--- config.mk ---
export PLATFORM = ihp-sg13g2
export DESIGN_NAME = id_counter
export DESIGN_NICKNAME = d
export VERILOG_FILES = /design/src/rtl/id_counter.sv
export SDC_FILE = /design/constraint.sdc
export NUM_CORES = 1
export LEC_CHECK = 0
export BUFFER_PORTS_ARGS = -buffer_cell sg13g2_buf_4
export CAP_MARGIN = 10
export CORE_AREA = 22 22 85 88
export CTS_BUF_LIST = sg13g2_buf_4 sg13g2_buf_8
export CTS_CLUSTER_DIAMETER = 100
export CTS_CLUSTER_SIZE = 5
export DETAILED_ROUTE_END_ITERATION = 10
export DIE_AREA = 0 0 107 110
export PLACE_DENSITY = 0.52
export SYNTH_ARGS = -nofsm -noshare
export SYNTH_HDL_FRONTEND = slang
export SYNTH_SLANG_ARGS = --single-unit
--- constraint.sdc ---
create_clock -name clk -period 0.8 [get_ports clk]
set_clock_uncertainty 0.05 [all_clocks]
set_input_delay 0.16 -clock clk [delete_from_list [all_inputs] [get_ports clk]]
set_output_delay 0.16 -clock clk [all_outputs]
set_load 0.01 [all_outputs]
--- src/rtl/id_counter.sv ---
// rtl/id_counter.sv - DPLL increment/decrement counter: DCO with rate-limited phase advance/retard.
// Optional IDC_SYNC_EN puts a two-flop synchronizer on incIn/decIn ahead of edge detection.
module id_counter #(
  parameter int DIV_HALF = 2
) (
  input  logic clk,
  input  logic reset,
  input  logic incIn,
  input  logic decIn,
  output logic inc,
  output logic dec,
  output logic incIgnore,
  output logic decIgnore,
  output logic IDout
);

  localparam int CW = $clog2(DIV_HALF + 2);
  localparam int LW = $clog2(DIV_HALF + 1);
  localparam logic [CW-1:0] DIV_C     = CW'(DIV_HALF);
  localparam logic [LW-1:0] LOCK_LOAD = LW'(DIV_HALF);

  // bit 0 = increment path, bit 1 = decrement path
  logic [1:0] lvl_q;
  logic [1:0] prev_q;

`ifdef IDC_SYNC_EN
  logic [1:0] meta_q;

  always_ff @(posedge clk or posedge reset) begin
    if (reset) begin
      meta_q <= '0;
      lvl_q  <= '0;
    end else begin
      meta_q <= {decIn, incIn};
      lvl_q  <= meta_q;
    end
  end
`else
  always_ff @(posedge clk or posedge reset) begin
    if (reset) begin
      lvl_q <= '0;
    end else begin
      lvl_q <= {decIn, incIn};
    end
  end
`endif

  logic [LW-1:0] inc_lock_q, inc_lock_d;
  logic [LW-1:0] dec_lock_q, dec_lock_d;
  logic [CW-1:0] cnt_q, cnt_d;
  logic          id_q, id_d;
  logic          inc_q, dec_q, inc_ign_q, dec_ign_q;

  logic [1:0]    ev;
  logic          inc_acc, dec_acc, inc_ign, dec_ign;
  logic [CW-1:0] step;
  logic [CW-1:0] sum;

  always_comb begin
    ev      = lvl_q & ~prev_q;
    inc_acc = ev[0] && (inc_lock_q == '0);
    dec_acc = ev[1] && (dec_lock_q == '0);
    inc_ign = ev[0] && (inc_lock_q != '0);
    dec_ign = ev[1] && (dec_lock_q != '0);

    // Simultaneous inc and dec cancel to the nominal step.
    step = CW'(1);
    if (inc_acc && !dec_acc) begin
      step = CW'(2);
    end else if (dec_acc && !inc_acc) begin
      step = '0;
    end

    sum   = cnt_q + step;
    cnt_d = sum;
    id_d  = id_q;
    if (sum >= DIV_C) begin
      cnt_d = sum - DIV_C;
      id_d  = ~id_q;
    end

    inc_lock_d = inc_lock_q;
    if (inc_acc) begin
      inc_lock_d = LOCK_LOAD;
    end else if (inc_lock_q != '0) begin
      inc_lock_d = inc_lock_q - LW'(1);
    end

    dec_lock_d = dec_lock_q;
    if (dec_acc) begin
      dec_lock_d = LOCK_LOAD;
    end else if (dec_lock_q != '0) begin
      dec_lock_d = dec_lock_q - LW'(1);
    end
  end

  always_ff @(posedge clk or posedge reset) begin
    if (reset) begin
      prev_q     <= '0;
      inc_lock_q <= '0;
      dec_lock_q <= '0;
      cnt_q      <= '0;
      id_q       <= 1'b0;
      inc_q      <= 1'b0;
      dec_q      <= 1'b0;
      inc_ign_q  <= 1'b0;
      dec_ign_q  <= 1'b0;
    end else begin
      prev_q     <= lvl_q;
      inc_lock_q <= inc_lock_d;
      dec_lock_q <= dec_lock_d;
      cnt_q      <= cnt_d;
      id_q       <= id_d;
      inc_q      <= inc_acc;
      dec_q      <= dec_acc;
      inc_ign_q  <= inc_ign;
      dec_ign_q  <= dec_ign;
    end
  end

  assign inc       = inc_q;
  assign dec       = dec_q;
  assign incIgnore = inc_ign_q;
  assign decIgnore = dec_ign_q;
  assign IDout     = id_q;

endmodule

--- ihp-sg13g2_excerpts/config.mk ---
# Excerpt of ihp-sg13g2/config.mk
# The design's config.mk overrides what is set with ?=.
export DONT_USE_CELLS += \
sg13g2_lgcp_1 \
sg13g2_sighold \
sg13g2_slgcp_1 \
sg13g2_dfrbp_2
export CORE_MARGIN ?= 17.5
export PLACE_DENSITY ?= 0.65
export MIN_ROUTING_LAYER    ?= Metal2
export MAX_ROUTING_LAYER    ?= Metal5
--- ihp-sg13g2_excerpts/tech.lef ---
# Excerpt of ihp-sg13g2/lef/sg13g2_tech.lef
LAYER Metal1
  TYPE ROUTING ;
  DIRECTION HORIZONTAL ;
  PITCH 0.42 ;
  WIDTH 0.16 ;
END Metal1
LAYER Metal2
  TYPE ROUTING ;
  DIRECTION VERTICAL ;
  PITCH 0.48 ;
  WIDTH 0.20 ;
END Metal2
LAYER Metal3
  TYPE ROUTING ;
  DIRECTION HORIZONTAL ;
  PITCH 0.42 ;
  WIDTH 0.20 ;
END Metal3
LAYER Metal4
  TYPE ROUTING ;
  DIRECTION VERTICAL ;
  PITCH 0.48 ;
  WIDTH 0.20 ;
END Metal4
LAYER Metal5
  TYPE ROUTING ;
  DIRECTION HORIZONTAL ;
  PITCH 0.42 ;
  WIDTH 0.20 ;
END Metal5
# Excerpt of ihp-sg13g2/lef/sg13g2_stdcell.lef
SITE CoreSite
  CLASS CORE ;
  SIZE 0.48 BY 3.78 ;
END CoreSite
--- ihp-sg13g2_excerpts/setRC.tcl ---
# Excerpt of ihp-sg13g2/setRC.tcl
# Resistance in kohm and capacitance in pF, per um of wire. Final timing uses extracted values instead.
set_layer_rc -layer Metal2 -resistance 2.53519E-03 -capacitance 1.69121E-04
set_layer_rc -layer Metal3 -resistance 1.54329E-03 -capacitance 1.82832E-04
set_layer_rc -layer Metal4 -resistance 6.31424E-04 -capacitance 1.66454E-04
set_layer_rc -layer Metal5 -resistance 6.84051E-04 -capacitance 8.57431E-05
set_wire_rc -signal -resistance 2.07259E-03 -capacitance 1.73072E-04
set_wire_rc -clock -resistance 2.48603E-03 -capacitance 1.44812E-04
--- ihp-sg13g2_excerpts/cells.lib ---
/* Parts of the Liberty data used for synthesis and timing (excerpt, values as in the source). It
   holds, for a selection of cell families, the type with the most instances after synthesis of run
   1. Some cells of the worst setup path after layout of run 1 are included. Some of that path's
   arcs have their delay table, in full. Everything else is left out. */
/* ihp-sg13g2/lib/sg13g2_stdcell_typ_1p20V_25C.lib */
library (sg13g2_stdcell_typ_1p20V_25C) {
  delay_model : table_lookup;
  capacitive_load_unit (1,pf);
  leakage_power_unit : "1pW";
  time_unit : "1ns";
  voltage_unit : "1V";
  nom_temperature : 25;
  nom_voltage : 1.2;
  operating_conditions (sg13g2_stdcell_typ_1p20V_25C) {
    process : 1;
    temperature : 25;
    voltage : 1.2;
  }
  lu_table_template (TIMING_DELAY_7x7ds1) {
    variable_1 : input_net_transition;
    variable_2 : total_output_net_capacitance;
  }
  cell (sg13g2_dfrbpq_1) {
    area : 48.9888;
    cell_leakage_power : 510.516;
    pin (Q) {
      direction : "output";
      function : "IQ";
    }
    pin (CLK) {
      direction : "input";
      capacitance : 0.00276968;
    }
    pin (D) {
      direction : "input";
      capacitance : 0.00141962;
    }
    pin (RESET_B) {
      direction : "input";
      capacitance : 0.00508666;
    }
    ff (IQ,IQN) {
      clear : "RESET_B'";
      clocked_on : "CLK";
      next_state : "D";
    }
  }
  cell (sg13g2_nand2b_1) {
    area : 9.072;
    cell_leakage_power : 128.618;
    pin (Y) {
      direction : "output";
      function : "!(!A_N*B)";
    }
    pin (A_N) {
      direction : "input";
      capacitance : 0.00224218;
    }
    pin (B) {
      direction : "input";
      capacitance : 0.00302537;
    }
  }
  cell (sg13g2_nor2b_1) {
    area : 9.072;
    cell_leakage_power : 130.258;
    pin (Y) {
      direction : "output";
      function : "!(A+!B_N)";
    }
    pin (A) {
      direction : "input";
      capacitance : 0.00292348;
    }
    pin (B_N) {
      direction : "input";
      capacitance : 0.00226593;
    }
  }
  cell (sg13g2_nor2b_2) {
    area : 12.7008;
    pin (Y) {
      direction : "output";
      function : "!(A+!B_N)";
      timing () {
        related_pin : "B_N";
        timing_sense : positive_unate;
        timing_type : combinational;
        cell_rise (TIMING_DELAY_7x7ds1) {
          index_1 ("0.0186, 0.0966, 0.174, 0.3294, 0.6408, 1.263, 2.5074");
          index_2 ("0.001, 0.0468, 0.078, 0.1296, 0.216, 0.36, 0.6");
          values ( \
            "0.0785573, 0.213982, 0.30378, 0.452294, 0.700361, 1.11411, 1.80351", \
            "0.116584, 0.252127, 0.34221, 0.490906, 0.739416, 1.15316, 1.84362", \
            "0.14183, 0.278166, 0.368214, 0.51686, 0.765546, 1.17908, 1.86885", \
            "0.178896, 0.316831, 0.406917, 0.555457, 0.803968, 1.21797, 1.90772", \
            "0.230183, 0.372619, 0.462722, 0.611102, 0.859727, 1.27363, 1.96328", \
            "0.299348, 0.451771, 0.541562, 0.690273, 0.938432, 1.35275, 2.04218", \
            "0.39223, 0.563752, 0.653312, 0.801278, 1.05065, 1.46385, 2.15312" \
          );
        }
      }
    }
    pin (A) {
      direction : "input";
      capacitance : 0.00567165;
    }
    pin (B_N) {
      direction : "input";
      capacitance : 0.00268047;
    }
  }
  cell (sg13g2_o21ai_1) {
    area : 9.072;
    pin (Y) {
      direction : "output";
      function : "!((A1+A2)*B1)";
      timing () {
        related_pin : "A2";
        timing_sense : negative_unate;
        timing_type : combinational;
        cell_fall (TIMING_DELAY_7x7ds1) {
          index_1 ("0.0186, 0.0966, 0.174, 0.3294, 0.6408, 1.263, 2.5074");
          index_2 ("0.001, 0.0234, 0.039, 0.0648, 0.108, 0.18, 0.3");
          values ( \
            "0.0393224, 0.133673, 0.19786, 0.304057, 0.481726, 0.777599, 1.27088", \
            "0.0625656, 0.168741, 0.233757, 0.340186, 0.518086, 0.81456, 1.30742", \
            "0.0752713, 0.197652, 0.26575, 0.373535, 0.551716, 0.848064, 1.34173", \
            "0.0903018, 0.244209, 0.320506, 0.435625, 0.617644, 0.914489, 1.40805", \
            "0.105905, 0.314431, 0.408094, 0.540585, 0.739224, 1.04678, 1.54334", \
            "0.119384, 0.412472, 0.536391, 0.703169, 0.938571, 1.28172, 1.80436", \
            "0.127418, 0.532428, 0.707497, 0.935265, 1.23622, 1.65535, 2.25106" \
          );
        }
      }
    }
    pin (A1) {
      direction : "input";
      capacitance : 0.00337155;
    }
    pin (A2) {
      direction : "input";
      capacitance : 0.0033406;
    }
    pin (B1) {
      direction : "input";
      capacitance : 0.00320963;
    }
  }
}
==> Cells and area after synthesis of run 1, for the excerpt's cell types <==
{ "synth_cell_usage": {"columns": ["cell_type", "n", "area_um2"], "rows": [
  ["dfrbpq_1", 14, 685.8],
  ["nand2b_1", 4, 36.3],
  ["nor2b_1", 3, 27.2],
  ["nor2b_2", 1, 12.7],
  ["o21ai_1", 1, 9.1],
  ["types not in the excerpt (6)", 10, 108.9],
  ["all cells", 33, 880.0]
]} }

==> Slew, load and delay along the final worst setup path of run 1 <==
Extracted parasitics: loads include the wires, and delays are computed at the effective capacitance, not at the whole load.
{ "layout_path_start": {"kind": "register to register", "launch_clk_at_ns": 0.1728} }
{ "layout_arcs": {"columns": ["cell_type", "arc", "edges", "input_wire_delay_ns", "input_slew_ns", "fanout", "output_load_pF", "cell_delay_ns", "t_out_ns"], "rows": [
  ["dfrbpq_1", "CLK -> Q", "rise -> fall", 0.0000, 0.0470, 2, 0.0097, 0.1892, 0.3620],
  ["nor2_2", "A -> Y", "fall -> rise", 0.0001, 0.0384, 2, 0.0080, 0.0666, 0.4287],
  ["nor2b_2", "B_N -> Y", "rise -> rise", 0.0001, 0.0505, 3, 0.0090, 0.1178, 0.5466],
  ["nor2b_2", "B_N -> Y", "rise -> rise", 0.0000, 0.0613, 2, 0.0076, 0.1188, 0.6654],
  ["o21ai_1", "A2 -> Y", "rise -> fall", 0.0001, 0.0510, 1, 0.0065, 0.0732, 0.7387],
  ["xnor2_1", "B -> Y", "fall -> fall", 0.0001, 0.0582, 1, 0.0041, 0.1008, 0.8396]
]} }
{ "layout_capture": {"arrival_time_ns": 0.8396, "required_time_ns": 0.8043, "setup_slack_ns": -0.0354} }

==> flow_metrics.tcl, run 1 <==
set metrics [dict create \
    status "complete, but fails checks" \
    violations "setup timing" \
    synth_nets 37 \
    antenna_found_initial 0 \
    multi_input_area_sq_um 192 \
    grt-ovfl-total 0 \
    die_y_um 110 \
    setup_ws_ps -35.4 \
    p_int_mw 1.32 \
    final_common_cell "dfrbpq_1" \
    core.rowCount 17 \
    cp-end-kind "flip-flop" \
    grt_max_degree 8 \
    clkPwrFrac 0.174 \
    drv_fanout 0 \
    crit_path_max_incr_delay_ps 190 \
    clockBufferDepth 2 \
    avgSynthCellArea_sq_um 26.7 \
    cpMaxStageDelayCell "dfrbpq_1" \
    hold_path.class "in -> reg" \
    start_util 0.218 \
    cts_tree "done" \
    gp_congestion 0.482 \
    wl_per_cell_um 19.5 \
    drive_gt1_frac 0.309 \
    syn_inst 33 \
    wl_mm 1.07 \
    r2r_cells 5 \
    p_total_mw 1.55 \
    crit_top_cell "nor2b_2" \
    clk_pin_slew_ps 50 \
    first_global_vias 315 \
    crit_required_ps 800 \
    yosysSeqAreaShare 0.779 \
    antenna_left 0 \
    holdBufCountCts 0 \
    hold_end "lvl_q[1]" \
    switchingPower_uw 232 \
    drtPass1Iterations 2 \
    worstHoldStart "decIn" \
    start_kind "flip-flop" \
    cts_inserted_buffers 3 \
    worstSetupPathType "reg -> reg" \
    max_freq_mhz 1200 \
    crit_chain "nor2_2 -> nor2b_2 -> nor2b_2 -> o21ai_1 -> xnor2_1" \
    power_density_nw_per_um2 1380 \
    regArea_sq_um 688 \
    drt-initial-drc-count 6 \
    p_sw_frac 0.150 \
    dieArea_sq_um 11800 \
    core_sq_um 4040 \
    vias 281 \
    diodes 0 \
    final_cell_mix "dfrbpq_1, buf_4, buf_1, nand2b_1, nor2_1" \
    taps 0 \
    drc_errors 0 \
    rsz0062_at_grt "true" \
    layout_min_cycle_time_ps 835 \
    tightestPinTransition_ps 155 \
    clk_latency_ps 170 \
    grt_pass1_wl_mm 1.66 \
    fin_cells 55 \
    dp_cells 51 \
    synth.cell_area_sq_um 880 \
    vdd_ir_drop_max_uv 6790 \
    worst-path-buf-inv 0 \
    fin_nets 61 \
    htreeDepth 1 \
    synthDistinctLibCells 11 \
    hold_viol_final 0 \
    via_per_inst 5.11 \
    combPwrFrac 0.117 \
    reg2reg_setup_slack_ps -40 \
    io_pins 9 \
    yosysWarnings 1 \
    drv_cap 0 \
    finalCritPeriodShare 1.04 \
    setup_viol 2 \
    area_delta_synth_final_pct 28.0 \
    leakagePower_nw 186 \
    synth_seq_cells 14 \
    clockRootBuffer "buf_4" \
    arrival_ps 840 \
    r2r_end "IDout" \
    cp_top_family "simple AND/OR/NAND/NOR gates" \
    n_fill_cell 283 \
    timing.rr.start "inc_lock_q[0]" \
    final_core_util 0.279 \
    holdPathStages 1 \
    dpl.hpwl_um 832 \
    drv_slew 0 \
    grt_usage 0.0146 \
    die_width_um 107 \
    tns_ps -70.5 \
    io_buffer_count 8 \
    cts_sinks 14 \
    seqPwrFrac 0.709 \
    maxSlewHeadroom 0.938 \
    crit_fanout 3 \
]
power by group through the flow:
stage	clock network [mW]	logic (mW)	registers (mW)
floorplan	0	0.0836	1.12
global placement	0	0.180	1.11
detailed placement	0	0.180	1.11
CTS	0.279	0.188	1.10
global route	0.296	0.207	1.10
finish	0.270	0.182	1.10
cell families after synthesis:
kind of cell | synth area share
flops | 0.779
simple gates | 0.142
compound gates | 0.0392
xor+xnor | 0.0330
buf+inv | 0.00619
routing by layer:
layer | up-vias | global-route usage | wire length, um
Metal4 | 0 | 0 | 3
Metal2 | 118 | 0.0237 | 434
Metal5 | - | 0 | 0
Metal1 | 161 | - | -
Metal3 | 2 | 0.0334 | 633
flip-flops by register name, summed over array words and instances, names as in the netlist:
signal / cells
inc: 1
dec: 1
dec_lock_q: 2
lvl_q: 2
IDout: 1
cnt_q: 1
prev_q: 2
inc_lock_q: 2
incIgnore: 1
decIgnore: 1
Yosys cell counts:
library cell	n	area, sq um
dfrbpq_1	14	686
a21o_1	2	25.4
xnor2_1	2	29.0
nor2_1	3	21.8
nor2_2	1	10.9
nor3_2	1	16.3
nor2b_1	3	27.2
inv_1	1	5.44
nand2b_1	4	36.3
o21ai_1	1	9.07
nor2b_2	1	12.7
worst register-to-register path, stage delays in order (launching register included):
cell and delay [ps]:
dfrbpq_1 190, nor2_2 70, nor2b_2 120, nor2b_2 120, o21ai_1 70, xnor2_1 100
final cells by class:
class | count | area share
inverter | 1 | 0.00483
clock buffer | 3 | 0.0386
multi-input combinational | 18 | 0.171
sequential | 14 | 0.610
timing repair buffer | 19 | 0.176
how the worst max path moves through the flow:
| stage | startpoint | end | slack, ps | cells after the start |
|---|---|---|---|---|
| floorplan | inc_lock_q[0] | cnt_q[0] | 7 | 5 |
| global placement | inc_lock_q[0] | IDout | -30 | 5 |
| detailed placement | inc_lock_q[0] | cnt_q[0] | -30 | 5 |
| CTS | inc_lock_q[0] | IDout | -40 | 5 |
| global route | lvl_q[1] | IDout | -130 | 5 |
| finish | inc_lock_q[0] | IDout | -40 | 5 |
per-stage QoR:
step / cell area (sq um) / hold slack, ps / setup WS (ps)
after floorplan: 884 / 142 / 7.48
final: 1130 / 22.3 / -35.4
after CTS: 1120 / 16.4 / -43.9
after global routing: 1130 / 10.5 / -126
after global placement: 1070 / 150 / -28.2
after detailed placement: 1070 / 153 / -25.1
repair_timing:
action	4_1_cts	5_1_grt
resized for setup	0	1
setup buffers	1	0
pin swaps	0	0
setup endpoints to repair	2	2
Note: power is estimated with default switching activity, not from simulation.
==> inputs of run 2 (changes only) <==
- BUFFER_PORTS_ARGS: -buffer_cell sg13g2_buf_4 -> not set
- CORE_AREA: 22 22 85 88 -> 20 20 83 86
- CTS_BUF_LIST: sg13g2_buf_4 sg13g2_buf_8 -> sg13g2_buf_4
- DIE_AREA: 0 0 107 110 -> 0 0 103 106
- DONT_BUFFER_PORTS: not set -> 1
- PLACE_DENSITY: 0.52 -> 0.49
==> run 2 against run 1 <==
Against the previous run: the run still ends with setup timing unresolved; global-route usage is 0.15 points higher; flip-flop and latch count is the same; wire length is 2.6% higher; critical endpoint unchanged; largest power group unchanged.
==> flow_metrics.tcl, run 2 (synthesis results as in run 1) <==
set metrics [dict create \
    finalCritPeriodShare 1.07 \
    io_pins 9 \
    cts_tree "done" \
    start_kind "flip-flop" \
    crit_required_ps 800 \
    hold_viol_final 0 \
    core_sq_um 3770 \
    n_fill_cell 256 \
    arrival_ps 850 \
    timing.rr.start "prev_q[1]" \
    antenna_found_initial 0 \
    violations "setup timing" \
    grt_pass1_wl_mm 1.73 \
    dp_cells 44 \
    grt_max_degree 8 \
    cp-end-kind "flip-flop" \
    cts_inserted_buffers 3 \
    final_cell_mix "dfrbpq_1, buf_1, nand2b_1, nor2_1, buf_4" \
    reg2reg_setup_slack_ps -50 \
    diodes 0 \
    cts_sinks 14 \
    worstSetupPathType "reg -> reg" \
    via_per_inst 5.20 \
    clockRootBuffer "buf_4" \
    setup_viol 2 \
    power_density_nw_per_um2 1430 \
    drv_slew 0 \
    clk_pin_slew_ps 50 \
    wl_per_cell_um 21.5 \
    antenna_left 0 \
    rsz0062_at_grt "true" \
    drv_cap 0 \
    wl_mm 1.10 \
    grt-ovfl-total 0 \
    tightestPinTransition_ps 170 \
    grt_usage 0.0162 \
    vdd_ir_drop_max_uv 3610 \
    clockBufferDepth 2 \
    drtPass1Iterations 2 \
    core.rowCount 16 \
    status "complete, but fails checks" \
    htreeDepth 1 \
    die_width_um 103 \
    drt-initial-drc-count 4 \
    crit_top_cell "nand2b_1" \
    first_global_vias 319 \
    vias 265 \
    max_freq_mhz 1170 \
    fin_cells 51 \
    dpl.hpwl_um 846 \
    hold_path.class "in -> async" \
    io_buffer_count 0 \
    crit_fanout 3 \
    setup_ws_ps -53.9 \
    pre_cts_ws_ps -47.3 \
    gp_congestion 0.473 \
    tns_ps -101 \
    drive_gt1_frac 0.196 \
    leakagePower_nw 174 \
    drc_errors 0 \
    fin_nets 57 \
    crit_chain "nand2b_1 -> nor3_2 -> nand2b_1 -> o21ai_1 -> xnor2_1" \
    area_delta_synth_final_pct 20.4 \
    start_util 0.233 \
    regArea_sq_um 689 \
    drv_fanout 0 \
    die_y_um 106 \
    dieArea_sq_um 10900 \
    cpMaxStageDelayCell "dfrbpq_1" \
    r2r_end "IDout" \
    taps 0 \
    multi_input_area_sq_um 192 \
    layout_min_cycle_time_ps 854 \
    r2r_cells 5 \
    clk_latency_ps 170 \
    maxSlewHeadroom 0.932 \
    crit_path_max_incr_delay_ps 170 \
]
-- run 2: worst max-delay path by stage --
stage                        startpoint        to  slack, ps  cells after the start
final                         prev_q[1]     IDout        -50                      5
after floorplan           inc_lock_q[0]  cnt_q[0]          7                      5
after global routing           lvl_q[1]     IDout       -140                      5
after global placement    inc_lock_q[0]  cnt_q[0]        -40                      5
after detailed placement       lvl_q[1]     IDout        -50                      5
after CTS                 inc_lock_q[0]  cnt_q[0]        -60                      5
-- run 2: area by class of cell --
type / count / area share
inverters: 1 / 0.00514
repair buffers: 15 / 0.122
multi-input cells: 18 / 0.182
clock buffers: 3 / 0.0411
flip-flops and latches: 14 / 0.651
-- run 2: repair_timing --
item / 4_1_cts / 5_1_grt
hold endpoints to repair: 2 / 0
setup buffers: 0 / 2
cloned: 0 / 0
gates resized for setup: 1 / 1
hold buffers: 2 / 0
endpoints found under the setup margin: 2 / 2
pin swaps: 0 / 1
-- run 2: worst max-delay path: cells and delay by family, from the launching register on --
family                    cells  cell delay (ps)
and+or+nand+nor               3              330
DFF                           1              170
xor gates and xnor gates      1              110
AOI/OAI and AO/OA             1               70
-- run 2: power by group --
group	switching (mW)	internal [mW]
sequential	0.0441	1.07
clock	0.128	0.138
combinational	0.0523	0.0808
total	0.224	1.29
-- run 2: layer usage --
metal	track usage	wire length (um)	vias to the layer above
Metal1	-	-	153
Metal5	0	0	-
Metal4	0	0	0
Metal3	0.0303	559	0
Metal2	0.0349	539	112
-- run 2: through the flow --
stage                     hold slack [ps]  instance area, sq um  utilization  power [mW]
final                                95.5                  1060        0.281        1.51
after global routing                 93.8                  1060        0.281        1.58
after CTS                            91.6                  1040        0.276        1.52
after detailed placement              142                   965        0.256        1.25
after global placement                142                   965        0.256        1.24
after floorplan                       142                   884            -        1.20
